`src/rtl/seq_burst_arbiter_pkg.sv`:
```
// seq_burst_arbiter_pkg
//   Shared definitions for the sequenced burst arbiter:
//     - FSM state encoding (IDLE / GRANT / STREAM)
//     - pattern table depth, index and length widths
//     - reset contents of the pattern table
//     - helper that maps a raw burst length to its effective beat count
package seq_burst_arbiter_pkg;

  localparam int DEPTH   = 8;
  localparam int IDX_W   = 3;
  localparam int LEN_W   = 4;
  localparam int NUM_REQ = 2;

  typedef enum logic [1:0] {
    ST_IDLE   = 2'd0,
    ST_GRANT  = 2'd1,
    ST_STREAM = 2'd2
  } state_e;

  localparam logic [7:0] DEFAULT_TABLE [DEPTH] = '{
    8'hAF, 8'hBC, 8'hE2, 8'h78, 8'hFF, 8'hE2, 8'h0B, 8'h8D
  };

  // A requested length of zero stands for a full sweep of the table.
  function automatic logic [LEN_W-1:0] eff_len(input logic [LEN_W-1:0] len);
    return (len == '0) ? LEN_W'(DEPTH) : len;
  endfunction

endpackage

```
`src/rtl/seq_rr_picker.sv`:
```
// seq_rr_picker
//   Combinational two-way round-robin choice.
//   Ports:
//     req          - request vector, bit n set when requester n is asking
//     rr           - requester that wins when both are asking
//     grant_valid  - at least one requester is asking
//     winner       - index of the chosen requester
module seq_rr_picker
  import seq_burst_arbiter_pkg::*;
(
  input  logic [NUM_REQ-1:0] req,
  input  logic               rr,
  output logic               grant_valid,
  output logic               winner
);

  // A lone requester always wins; a tie goes to the pointer. With no
  // request the winner output is meaningless and simply follows rr.
  always_comb begin
    grant_valid = |req;
    winner      = rr;
    case (req)
      2'b01:   winner = 1'b0;
      2'b10:   winner = 1'b1;
      2'b11:   winner = rr;
      default: winner = rr;
    endcase
  end

endmodule

```
`src/rtl/seq_burst_arbiter.sv`:
```
// seq_burst_arbiter
//   Arbitrates two burst requesters onto one valid/ready stream. Each burst
//   walks a flop-based 8-entry pattern table from a start index for a given
//   number of beats, wrapping from entry 7 back to entry 0.
//   Ports:
//     clk, reset               - clock and synchronous active-high reset
//     req_valid / req_ack      - per-requester request and one-cycle grant pulse
//     req0_start, req1_start   - burst start index per requester
//     req0_len,   req1_len     - burst length per requester (0 means 8)
//     cfg_we, cfg_addr, cfg_data - pattern table write port
//     out_valid, out_ready     - stream handshake
//     out_data, out_id, out_last - beat payload, owning requester, last beat flag
//     busy                     - high whenever the FSM is not idle
module seq_burst_arbiter #(
  parameter int DW    = 8,
  parameter int DEPTH = 8
) (
  input  logic          clk,
  input  logic          reset,
  input  logic [1:0]    req_valid,
  output logic [1:0]    req_ack,
  input  logic [2:0]    req0_start,
  input  logic [2:0]    req1_start,
  input  logic [3:0]    req0_len,
  input  logic [3:0]    req1_len,
  input  logic          cfg_we,
  input  logic [2:0]    cfg_addr,
  input  logic [DW-1:0] cfg_data,
  output logic          out_valid,
  input  logic          out_ready,
  output logic [DW-1:0] out_data,
  output logic          out_id,
  output logic          out_last,
  output logic          busy
);

  import seq_burst_arbiter_pkg::*;

  state_e            state_q, state_d;
  logic              rr_q, rr_d;
  logic              id_q, id_d;
  logic [IDX_W-1:0]  idx_q, idx_d;
  logic [LEN_W-1:0]  rem_q, rem_d;
  logic [1:0]        req_lat_q, req_lat_d;
  logic [DW-1:0]     pat_table [DEPTH];

  logic              pick_valid;
  logic              pick_winner;

  // The request vector seen in IDLE is held for the GRANT cycle, so a
  // requester that drops its valid right after being noticed still wins.
  seq_rr_picker u_picker (
    .req         (req_lat_q),
    .rr          (rr_q),
    .grant_valid (pick_valid),
    .winner      (pick_winner)
  );

  // Pattern table held in flops. Reset reloads the defaults and wins over
  // a simultaneous configuration write.
  always_ff @(posedge clk) begin
    if (reset) begin
      for (int i = 0; i < DEPTH; i++) begin
        pat_table[i] <= DW'(DEFAULT_TABLE[i]);
      end
    end else if (cfg_we) begin
      pat_table[cfg_addr] <= cfg_data;
    end
  end

  // Control state registers.
  always_ff @(posedge clk) begin
    if (reset) begin
      state_q   <= ST_IDLE;
      rr_q      <= 1'b0;
      id_q      <= 1'b0;
      idx_q     <= '0;
      rem_q     <= '0;
      req_lat_q <= '0;
    end else begin
      state_q   <= state_d;
      rr_q      <= rr_d;
      id_q      <= id_d;
      idx_q     <= idx_d;
      rem_q     <= rem_d;
      req_lat_q <= req_lat_d;
    end
  end

  // Next-state and handshake outputs. GRANT always lasts exactly one cycle,
  // which gives the minimum IDLE + GRANT gap between back-to-back bursts.
  // During STREAM the request inputs are not looked at.
  always_comb begin
    state_d   = state_q;
    rr_d      = rr_q;
    id_d      = id_q;
    idx_d     = idx_q;
    rem_d     = rem_q;
    req_lat_d = req_lat_q;
    req_ack   = 2'b00;
    out_valid = 1'b0;
    out_last  = 1'b0;

    case (state_q)
      ST_IDLE: begin
        if (|req_valid) begin
          req_lat_d = req_valid;
          state_d   = ST_GRANT;
        end
      end

      ST_GRANT: begin
        if (pick_valid) begin
          req_ack[pick_winner] = 1'b1;
          id_d    = pick_winner;
          idx_d   = pick_winner ? req1_start : req0_start;
          rem_d   = eff_len(pick_winner ? req1_len : req0_len);
          rr_d    = ~pick_winner;
          state_d = ST_STREAM;
        end else begin
          state_d = ST_IDLE;
        end
      end

      ST_STREAM: begin
        out_valid = 1'b1;
        out_last  = (rem_q == LEN_W'(1));
        if (out_ready) begin
          idx_d = idx_q + IDX_W'(1);
          rem_d = rem_q - LEN_W'(1);
          if (out_last) begin
            state_d = ST_IDLE;
          end
        end
      end

      default: begin
        state_d = ST_IDLE;
      end
    endcase
  end

  // Data is read straight from the table through the registered index, so
  // a write to the entry being presented shows up on the following cycle.
  assign out_data = pat_table[idx_q];
  assign out_id   = (state_q == ST_STREAM) & id_q;
  assign busy     = (state_q != ST_IDLE);

endmodule

```
`config.mk`:
```
export PLATFORM = asap7
export DESIGN_NAME = seq_burst_arbiter
export DESIGN_NICKNAME = d
export VERILOG_FILES = /design/src/rtl/seq_burst_arbiter_pkg.sv /design/src/rtl/seq_rr_picker.sv /design/src/rtl/seq_burst_arbiter.sv
export SDC_FILE = /design/constraint.sdc
export NUM_CORES = 1
export LEC_CHECK = 0
export BUFFER_PORTS_ARGS = -buffer_cell BUFx2_ASAP7_75t_R
export CAP_MARGIN = 10
export CORE_UTILIZATION = 59
export CORNER = WC
export DETAILED_ROUTE_END_ITERATION = 10
export GPL_ROUTABILITY_DRIVEN = 0
export GPL_TIMING_DRIVEN = 0
export PLACE_DENSITY = 0.81
export REMOVE_ABC_BUFFERS = 1
export SETUP_SLACK_MARGIN = 2.0
export SLEW_MARGIN = 20
export SYNTH_ARGS = -nofsm -noshare
export SYNTH_HDL_FRONTEND = slang
export SYNTH_HIERARCHICAL = 1
export SYNTH_MINIMUM_KEEP_SIZE = 0
export SYNTH_SLANG_ARGS = --single-unit
```
`constraint.sdc`:
```
# times in ps, capacitances in fF
create_clock -name clk -period 520 [get_ports clk]
set_input_delay 26 -clock clk [delete_from_list [all_inputs] [get_ports clk]]
set_output_delay 26 -clock clk [all_outputs]
set_load 5 [all_outputs]
```
[After elaboration in Yosys (flattened, before gate mapping)]
Memories as Yosys holds them, arrays and structs flattened. A register that Yosys moved wholly into a read port is not among the register bits.
Cells that the tools add are included.
Storage, ports and cells
  flip-flop bits (word level): 13
  bits in latches: 0
  bits in writable memories: 64
  bits in read-only memories: 0
  input port bits: 31
  output and inout bits: 14
  word-level logic and storage cells: 65
  memories kept: 1
Operators by class
  $add $sub $neg: 2
  multiply operators: 0
  divide/modulo/power cells: 0
  $lt $le $gt $ge: 2
  equal/unequal tests: 9
  shift operators: 0
  muxes and demuxes: 31
  bitwise gates (word level): 2
  reduce and logical (&&, ||, !) cells: 12
Memories
  pat_table: depth 8, bits a word 8, rd ports 1, clocked after Yosys merged registers in 1, wr ports 8, RTL line seq_burst_arbiter.sv:45  | logic [DW-1:0] pat_table [DEPTH];
Operators with widths (count)
  3-bit 2-to-1 mux: 6
  4-bit 2-to-1 mux: 4
  2-bit 2-to-1 mux: 6
  1-bit 2-to-1 mux: 9
  8-bit 2-to-1 mux: 1
  2-bit != test (second input constant): 4
  4-bit one-hot mux with 2 select lines: 1
  8-bit OR reduction: 1
  2-bit one-hot mux with 3 select lines: 1
  3-bit one-hot mux with 2 select lines: 1
  3-bit AND reduction: 2
  2-bit by 1-bit equality test with 1-bit output (second input constant): 2
  2-bit equality test (second input constant): 2
  4-bit by 1-bit equality test with 1-bit output (second input constant): 1
  4-bit zero test: 1
  2-bit AND reduction: 2
  2-bit nonzero test: 2
  2-bit OR reduction: 2
  4-bit by 1-bit subtractor with 4-bit output (second input constant): 1
  3-bit by 1-bit adder with 3-bit output (second input constant): 1
  2-bit zero test: 1
  1-bit by 2-bit less-than comparator with 1-bit output (second input constant): 1
  1-bit one-hot mux with 2 select lines: 1
  1-bit AND: 1
  other kinds (4): 4

[Logic depth before layout (Yosys ltp)]
Gate-level depths: netlist of run 1.
  depth in word-level cells: 8
  mapped depth: 10
  mapped depth without buffers: 8

[Hierarchy]
The synthesis of run 1 kept the hierarchy.
By module, submodules not included
  seq_burst_arbiter: instances 1, cells an instance 486, area an instance 58.962 µm², sequential area each 23.328 µm²
  seq_rr_picker: instances 1, cells an instance 3, area an instance 0.306 µm², sequential area each 0.000 µm²

[Least setup slack after synthesis of run 1]
No wires, ideal clock.
  path type: reg-to-reg
  start: register req_lat_q[0]
  end: register rem_q[3]
  library setup time: 26.9 ps
  arrival time: 402.2 ps
  data required time: 493.1 ps
  setup slack: 91.0 ps
  cell stages (with the launch flop): 11
  clock period less this slack: 429.0 ps
  path through: DFFHQNx1 INVx1 INVx2 MAJx2 BUFx6f AND2x2 AOI21x1 AND5x1 OA21x2 OA211x2 BUFx6f
Between the ends
  longest elaborated chain between the ends: 7
  elaborated cells on any way between the ends: 11
RTL lines
  from (decl): RTL line seq_burst_arbiter.sv:44  | logic [1:0] req_lat_q, req_lat_d;
  from (signal assigned): RTL line seq_burst_arbiter.sv:86  | req_lat_q <= req_lat_d;
  2-bit equality test / 2-bit by 1-bit equality test with 1-bit output (equally long branches): RTL line seq_rr_picker.sv:22  | case (req)
  1-bit one-hot mux with 2 select lines (*): RTL line seq_rr_picker.sv:22
  net pick_winner: RTL line seq_burst_arbiter.sv:48  | logic pick_winner;
  4-bit 2-to-1 mux (*): RTL line seq_burst_arbiter.sv:117  | rem_d = eff_len(pick_winner ? req1_len : req0_len);
  4-bit zero test: RTL line seq_burst_arbiter_pkg.sv:26  | return (len == '0) ? LEN_W'(DEPTH) : len;
  4-bit 2-to-1 mux (*): RTL line seq_burst_arbiter_pkg.sv:26
  4-bit 2-to-1 mux (*): RTL line seq_burst_arbiter.sv:113  | if (pick_valid) begin
  4-bit one-hot mux with 2 select lines (*): RTL line seq_burst_arbiter.sv:104  | case (state_q)
  to (signal assigned): RTL line seq_burst_arbiter.sv:85  | rem_q <= rem_d;
  to (decl): RTL line seq_burst_arbiter.sv:43  | logic [LEN_W-1:0] rem_q, rem_d;
Mark *: on every way through the listed nets, which the timed path passes. The rest lies on a longest branch. The select of a mux whose other input is x is not followed.
A chain may end at the register's enable or synchronous reset.

==> flow_summary.yaml, run 1 <==
synth:
  ys_seq_area_share_pct: 39.4
  yosys_warnings: 33
  synth-seq-cells: 80
  synthDistinctLibCells: 28
  syn_avg_cell_area_um2: 0.121
  synth_cells: 489
  synth.cell_area_um2: 59.3
critical_path:
  reg2reg_slack_ps: 89
  critPathKind: "reg -> out"
  rr_worst_depth: 8
  required_ps: 494
  reg2reg_from: "req_lat_q[0]"
  crit_fanout: 14
  cp-start-kind: "flop"
  cp-end-kind: "output port"
  crit_arrival_ps: 472
  r2r_end: "rem_q[3]"
cts:
  cts_buffers: 9
  clkTransAtPathRegs_ps: 55
  clkLatencyLatePin_ps: 97
  cts_num_sinks: 80
  cts_max_level: 3
  cts_root_buf: "BUFx2"
  tritoncts: "done"
  cts_buffer_depth: 2
global_route:
  grt_max_degree: 27
  grt_pass1_vias: 4273
  overflow: 0
  grt_pass1_wl_um: 1900
  grt_usage_pct: 9.80
timing:
  hold_viol_final: 0
  worst_pin_slew_ps: 201
  finalCritPeriodShare_pct: 95.8
  max_slew_margin_pct: 37.2
  min_period_ps: 498
  whs_ps: 9.97
  slew_violations: 0
  max_freq_mhz: 2010
  final.setup_skew_ps: 7.55
  rsz0062_at_grt: "true"
  finalSetupTns_ps: 0
  setup_viol: 0
detailed_routing:
  ant_nets: 0
  wl_um: 1160
  wl_per_cell_um: 1.83
  first_pass_iters: 4
  drtIter0Drc: 88
  drc: 0
  vias: 4511
  avgViaCountPerCell: 7.14
floorplan:
  dieHeight_um: 12.0
  row_count: 36
  boundaryPins: 45
  core_um2: 97.1
  initial_core_util_pct: 61.0
  die-area_um2: 145
  die_width_um: 12.0
outcome:
  status: "finished clean"
pwr:
  ir_drop_mv: 1.88
  p_per_area_nw_per_um2: 4590
  leakage_nw: 937
  total_power_mw: 0.310
layout:
  n_antenna_cell: 0
  drive_gt1_share_pct: 40.7
  nFillCells: 525
  multi_input_area_um2: 30.5
  nNetsFinal: 587
  syn2layout_area_growth_pct: 14.1
  seqCellArea_um2: 23.4
min_path:
  holdPathStages: 4
  hold_class: "in -> reg"
  min-delay-start: "req0_start[0]"
flow_run:
  cap_violations: 0
placement:
  io_buffers: 44
  dp_hpwl_um: 810
## stage by stage
stage / setup slack (ps) / util (%) / cell area [um2] / cells
4_1_cts: 3.70 / 69.4 / 67.4 / 629
6_report: 21.8 / 69.6 / 67.6 / 632
3_5_place_dp: 19.1 / 65.3 / 63.4 / 582
2_1_floorplan: -33.7 / - / 56.9 / 460
3_3_place_gp: -176 / 64.1 / 62.2 / 576
5_1_grt: 1.07 / 69.6 / 67.6 / 632
## how the worst max path moves through the flow
| stage | slack (ps) | end | start |
|---|---|---|---|
| final | 22 | out_data[7] | flop |
| after global routing | 1 | out_data[7] | flop |
| after CTS | 4 | out_data[7] | flop |
| after detailed placement | 19 | pat_table[1][3] | reset |
| after global placement | -176 | out_data[3] | flop |
| after floorplan | -34 | out_data[0] | flop |
## per-layer routing
metal  up-vias  track usage, %  wire [um]
M7           -               0          0
M6           0               0          0
M5           0            3.70         47
M4          52            2.31        106
M3         264            19.7        574
M2        2398            22.1        427
M1        1797               -          -
## state kept, by name, indices dropped and copies added, names as in the netlist, named ones only
register   count
state_q        2
idx_q          3
pat_table     64
id_q           1
rr_q           1
rem_q          4
req_lat_q      2
## area by class of cell
cell class,instances,share of cell area (%)
clock buffers,14,2.18
inverters,68,4.57
well taps,72,3.11
multi-input cells,312,45.2
repair buffers,85,10.3
clock inverters,1,0.151
flip-flops and latches,80,34.5
## cell usage in the layout (no fill, tap or decap), types with 3 or more instances in the layout
cell type	Yosys	final
NAND2x1	32	32
INVx1	64	63
AO21x1	36	36
OA21x2	71	71
OAI21x1	21	21
OR3x1	57	57
NOR2x1	9	9
AOI21x1	9	9
AND4x1	3	3
BUFx6f	2	3
INVx2	3	3
OA211x2	29	29
AND2x2	14	14
BUFx2	21	89
DFFHQNx1	80	78
AND3x1	19	19
## synthesized netlist by cell type (all sizes together)
master | number | area [um2]
AND2 | 15 | 1.37
AND3 | 20 | 1.76
AND4 | 3 | 0.306
AND5 | 1 | 0.117
AO21 | 37 | 3.25
AOI21 | 9 | 1.05
AOI211 | 2 | 0.350
BUF | 29 | 2.35
DFFHQN | 80 | 23.3
INV | 68 | 3.05
MAJ | 1 | 0.131
NAND2 | 33 | 2.95
NOR2 | 9 | 0.787
OA21 | 71 | 7.25
OA211 | 29 | 3.38
OAI21 | 21 | 2.45
OR2 | 2 | 0.204
OR3 | 57 | 4.99
OR4 | 2 | 0.204
## power by group
group | total [mW] | internal, mW | switching, mW
logic | 0.0692 | 0.0335 | 0.0351
clock network | 0.0848 | 0.0380 | 0.0468
registers | 0.156 | 0.151 | 0.00482
total | 0.310 | 0.222 | 0.0867
## critical path, stage by stage, from the launching register on
cell      delay, ps
DFFHQNx2         97
BUFx6f           41
BUFx6f           42
NAND2x1          15
OA211x2          53
AO21x1           39
OA21x2           39
BUFx2            43
## logic make-up (layout without fill, tap and decap cells)
kind of cell             after synthesis  count (layout)  share of synthesized area (%)
AO/OA/AOI/OAI                        169             169                           29.9
buffers and inverters                 97             168                           9.10
adder cells (fa/ha/maj)                1               1                          0.221
flip-flops                            80              80                           39.4
AND/OR/NAND/NOR                      142             142                           21.4
## timing repair
item | 4_1_cts | 5_1_grt
endpoints found under the hold margin | 70 | 1
setup endpoints to repair | 8 | 8
setup buffers | 1 | 2
hold buffers | 31 | 1
resized for setup | 1 | 2
cloned | 0 | 0
(Power assumes the default switching activity.)
==> run 2, diff against run 1 <==
- RECOVER_POWER: not set -> 100
- SETUP_SLACK_MARGIN: 2.0 -> not set
- SYNTH_HIERARCHICAL: 1 -> not set
- SYNTH_MINIMUM_KEEP_SIZE: 0 -> not set
==> run 2 against run 1 <==
Design area up 1.5%. Count of clock-buffer cells in the layout down 1. Die area up 0.43%. First-iteration DRC count down 9.1%. Sequential cell count unchanged. Via count down 0.33%. Sequential power about the same. Global-route usage up 0.066 points. Critical path type unchanged. Largest power group unchanged.
==> flow_summary.yaml, run 2 <==
floorplan:
  core_um2: 97.1
  boundaryPins: 45
  die-area_um2: 145
  die_width_um: 12.0
  dieHeight_um: 12.0
  initial_core_util_pct: 61.4
  row_count: 36
synth:
  yosys_warnings: 1
  syn_avg_cell_area_um2: 0.123
  synth-seq-cells: 80
  ys_top_cells_by_count: "80 x DFFHQNx1, 66 x OA21x2, 65 x INVx1"
  ys_seq_area_share_pct: 39.2
  synth_area_leader_cell: "DFFHQNx1"
  synthDistinctLibCells: 28
  synth_most_common_cell: "DFFHQNx1"
  async_flop_share_pct: 0
  synth.cell_area_um2: 59.6
  synth-main-ff-cell: "DFFHQNx1"
  synthTopCellsByArea: "DFFHQNx1 39%, OA21x2 11%, OR3x1 8.1%"
  yosysTopAreaCellShare_pct: 39.2
  synth_cells: 486
cts:
  tritoncts: "done"
  cts_num_sinks: 80
  cts_max_level: 3
  cts_buffers: 9
  cts_buffer_depth: 2
  cts_root_buf: "BUFx2"
  clkTransAtPathRegs_ps: 57
  clkLatencyLatePin_ps: 97
layout:
  drive_gt1_share_pct: 41.0
  final_common_cell: "BUFx2"
  final-instance-count-excl-fill: 635
  multi_input_area_um2: 31.0
  syn2layout_area_growth_pct: 15.1
  n_antenna_cell: 0
  nNetsFinal: 590
  largest_reg_flops: 64
  design_area_um2: 68.6
  largest_register: "pat_table"
  seqCellArea_um2: 23.4
  nFillCells: 520
  fin_util_pct: 70.6
  reg_top3: "pat_table (64), rem_q (4), idx_q (3)"
  mostFrequentLayoutCells: "95 x BUFx2, 78 x DFFHQNx1, 66 x OA21x2"
placement:
  place_area_um2: 64.0
  placed_cells: 579
  io_buffers: 44
  pre_cts_ws_ps: 42.2
  dp_hpwl_um: 820
pwr:
  ir_drop_mv: 2.17
  p_per_area_nw_per_um2: 4670
  total_power_mw: 0.320
  leakage_nw: 943
detailed_routing:
  first_pass_iters: 4
  wl_per_cell_um: 1.82
  ant_nets: 0
  drtIter0Drc: 80
  vias: 4496
  wl_um: 1150
  drc: 0
  avgViaCountPerCell: 7.08
global_route:
  grt_usage_pct: 9.87
  grt_pass1_vias: 4271
  grt_pass1_wl_um: 1910
  busiest_layer: "M2"
  overflow: 0
  grt_max_degree: 31
  m3_usage_pct: 20.0
  grt_util_m2_pct: 22.5
  globalRoutem4Util_pct: 1.87
timing:
  final.setup_skew_ps: 8.95
  worst_slack_ps: 20.2
  min_period_ps: 500
  finalCritPeriodShare_pct: 96.1
  slew_violations: 0
  rsz0062_at_grt: "false"
  max_freq_mhz: 2000
  hold_viol_final: 0
  max_slew_margin_pct: 38.4
  setup_viol: 0
  worst_pin_slew_ps: 197
flow_run:
  cap_violations: 0
min_path:
  hold_class: "in -> reg"
critical_path:
  cp-start-kind: "flop"
  critPathKind: "reg -> out"
  cp-end-kind: "output port"
  crit_arrival_ps: 474
  crit_fanout: 16
  required_ps: 494
outcome:
  status: "finished clean"
## run 2: cell types whose count changed after synthesis, moves of 3 or more
cell / previous run / this run
AOI21x1: 9 / 4
OA21x2: 71 / 66
OA211x2: 29 / 33
AO32x1: 0 / 3
BUFx2: 21 / 24
INVx2: 3 / 0
NOR2x1: 9 / 12
XNOR2x2: 0 / 3
## run 2: path summary, 6_finish.rpt
kind | depth (start not counted) | slack [ps] | endpoint | start
worst max-delay path | 6 | 20 | out_data[5] | flop
worst min-delay path | 5 | 7 | rem_q[1] | req0_len[1]
worst max register to register | 5 | 109 | idx_q[0] | state_q[0]
worst min register to register | 1 | 88 | id_q | id_q
## run 2: what timing repair did
item / 4_1_cts / 5_1_grt
endpoints found under the setup margin: 8 / 3
resized for setup: 3 / 2
hold buffers: 36 / 1
pin swaps: 0 / 0
endpoints found under the hold margin: 75 / 2
setup buffers: 2 / 2
## run 2: layer usage
metal | wire length [um] | share of wire (%)
M2 | 449 | 39
M3 | 567 | 49
M4 | 91 | 7.9
M5 | 45 | 3.9
M6 | 0 | 0
M7 | 0 | 0
## run 2: through the flow
stage          hold slack (ps)  setup TNS [ps]
3_3_place_gp              72.5           -9083
4_1_cts                   1.83               0
3_5_place_dp              73.4               0
6_report                  7.10               0
5_1_grt                   1.21               0
2_1_floorplan             17.3            -270
## run 2: power breakdown
part           total, mW  leakage [nW]  switching (mW)  internal (mW)
logic             0.0774           679          0.0379         0.0388
clock network     0.0860          26.6          0.0468         0.0392
registers          0.157           238         0.00552          0.151
total              0.320           943          0.0902          0.229
## run 2: cell families after synthesis
logic type,Yosys count,synth area share (%)
AOI/OAI and AO/OA,167,29.9
xor gates and xnor gates,3,0.808
buffers and inverters,96,8.79
DFF,80,39.2
and+or+nand+nor,140,21.4
## run 2: final cells by class
type / instances / area share (%)
Sequential cell: 80 / 34.0
Inverter: 67 / 4.44
Timing Repair Buffer: 91 / 11.0
Tap cell: 72 / 3.06
Multi-Input combinational cell: 310 / 45.1
Clock buffer: 13 / 2.10
Clock inverter: 2 / 0.213
## run 2: worst max-delay path, stage by stage (launching register included)
cell and delay, ps:
DFFHQNx2 118, BUFx2 43, BUFx10 40, OA211x2 57
OR3x1 46, OA21x2 28, BUFx2 42
==> run 3, diff against run 2 <==
- CELL_PAD_IN_SITES_DETAIL_PLACEMENT: not set -> 0
- CELL_PAD_IN_SITES_GLOBAL_PLACEMENT: not set -> 1
- CORE_UTILIZATION: 59 -> 47
- PLACE_DENSITY: 0.81 -> 0.79
==> run 3 against run 2 <==
Total power is 8.8% higher. Die area grew 21%. Design area is 1.1% lower. Critical endpoint is now out_data[6].
==> flow_summary.yaml, run 3 (same netlist as run 2, synthesis figures left out) <==
outcome:
  status: "finished clean"
detailed_routing:
  drtIter0Drc: 122
  dr_wl_m3_um: 576
  avgViaCountPerCell: 7.17
  drc: 0
  highest_layer: "M5"
  wl_m2_um: 516
  wl_per_cell_um: 1.96
  wl_um: 1220
  ant_nets: 0
  first_pass_iters: 4
  m4_length_um: 82
  vias: 4473
timing:
  min_period_ps: 500
  max_slew_margin_pct: 31.8
  hold_viol_final: 0
  max_freq_mhz: 2000
  final.setup_skew_ps: 6.55
  rsz0062_at_grt: "false"
  slew_violations: 0
  worst_pin_slew_ps: 218
  finalCritPeriodShare_pct: 96.1
  setup_viol: 0
critical_path:
  cp_slowest_cell: "DFFHQNx2"
  cp-start-kind: "flop"
  r2r_end: "idx_q[0]"
  cp-end-kind: "output port"
  cp_cell_sequence: "BUFx10 -> INVx3 -> NAND2x1 -> OA211x2 -> AO21x1 -> OA21x2 -> BUFx2"
  reg2reg_slack_ps: 76
  reg2reg_from: "state_q[0]"
  crit_arrival_ps: 474
  critPathKind: "reg -> out"
  required_ps: 494
  crit_fanout: 14
  cp_slowest_stage_delay_ps: 102
  rr_worst_depth: 5
layout:
  drive_gt1_share_pct: 38.6
  largest_register: "pat_table"
  n_antenna_cell: 0
  mostFrequentLayoutCells: "78 x DFFHQNx1, 66 x OA21x2, 64 x INVx1, 64 x BUFx2, 55 x OR3x1"
  nNetsFinal: 568
  nFillCells: 700
  final-instance-count-excl-fill: 624
  reg_top3: "pat_table (64), rem_q (4), idx_q (3)"
  syn2layout_area_growth_pct: 13.9
  final_common_cell: "DFFHQNx1"
  fin_util_pct: 54.6
  largest_reg_flops: 64
global_route:
  grt_usage_pct: 8.65
  grt_pass1_wl_um: 1960
  overflow: 0
  grt_pass1_vias: 4088
  grt_max_degree: 32
floorplan:
  core_um2: 124
  dieHeight_um: 13.3
  row_count: 41
  die_width_um: 13.3
  boundaryPins: 45
  initial_core_util_pct: 47.9
  die-area_um2: 176
cts:
  cts_buffers: 9
  clkLatencyLatePin_ps: 93
  cts_max_level: 3
  cts_root_buf: "BUFx4"
  clkTransAtPathRegs_ps: 39
  cts_num_sinks: 80
  cts_buffer_depth: 2
  tritoncts: "done"
placement:
  io_buffers: 44
  placed_cells: 589
  dp_hpwl_um: 851
flow_run:
  cap_violations: 0
min_path:
  holdPathStages: 4
  min-delay-start: "out_ready"
  hold_end: "state_q[1]"
  hold_class: "in -> reg"
pwr:
  ir_drop_mv: 2.99
  p_per_area_nw_per_um2: 5140
  leakage_nw: 931
  total_power_mw: 0.349
## run 3: how the worst max path moves through the flow
stage / to / slack, ps / depth (start not counted)
2_1_floorplan: out_data[0] / -34 / 4
3_3_place_gp: pat_table[6][6] / -208 / 5
3_5_place_dp: pat_table[4][3] / 20 / 8
4_1_cts: out_data[6] / 7 / 7
5_1_grt: out_data[4] / 3 / 7
6_report: out_data[6] / 20 / 7
## run 3: cell type report
cell class                      count  area [um2]  share of cell area (%)
Multi-Input combinational cell    310        30.9                    45.5
Sequential cell                    80        23.4                    34.4
Timing Repair Buffer               69        5.85                    8.62
Inverter                           67        3.02                    4.45
Tap cell                           82        2.39                    3.52
Clock buffer                       14        2.19                    3.22
Clock inverter                      2       0.146                   0.215
## run 3: layer usage
metal	vias to the layer above	global-route usage, %
M7	-	0
M6	0	0
M5	0	3.22
M4	50	1.73
M3	219	15.9
M2	2440	21.7
M1	1764	-
## run 3: where the power goes
| group | internal, mW | total (mW) | switching [mW] |
|---|---|---|---|
| registers | 0.151 | 0.157 | 0.00532 |
| logic | 0.0361 | 0.0749 | 0.0381 |
| clock network | 0.0662 | 0.117 | 0.0505 |
## run 3: per-stage QoR
step	instance area [um2]	hold WS, ps	TNS, ps	setup slack [ps]
2_1_floorplan	57.3	17.3	-270	-33.7
3_3_place_gp	62.9	72.4	-10865	-208
3_5_place_dp	64.4	74.2	0	19.8
4_1_cts	68.0	1.26	0	6.63
5_1_grt	67.9	0.909	0	3.26
6_report	67.9	6.32	0	20.1
## run 3: timing repair
action                                 CTS  global route
gates cloned                             0             0
endpoints found under the hold margin   68             2
setup buffers                            3             0
gates resized for setup                  1             1
setup endpoints to repair                8             3
hold buffers                            15             1
## run 3: worst max-delay path: cells and delay by family (launching register included)
| family | cells | cell delay (ps) |
|---|---|---|
| flops | 1 | 102 |
| compound gates | 3 | 131 |
| simple gates | 1 | 17 |
| buf+inv | 3 | 128 |
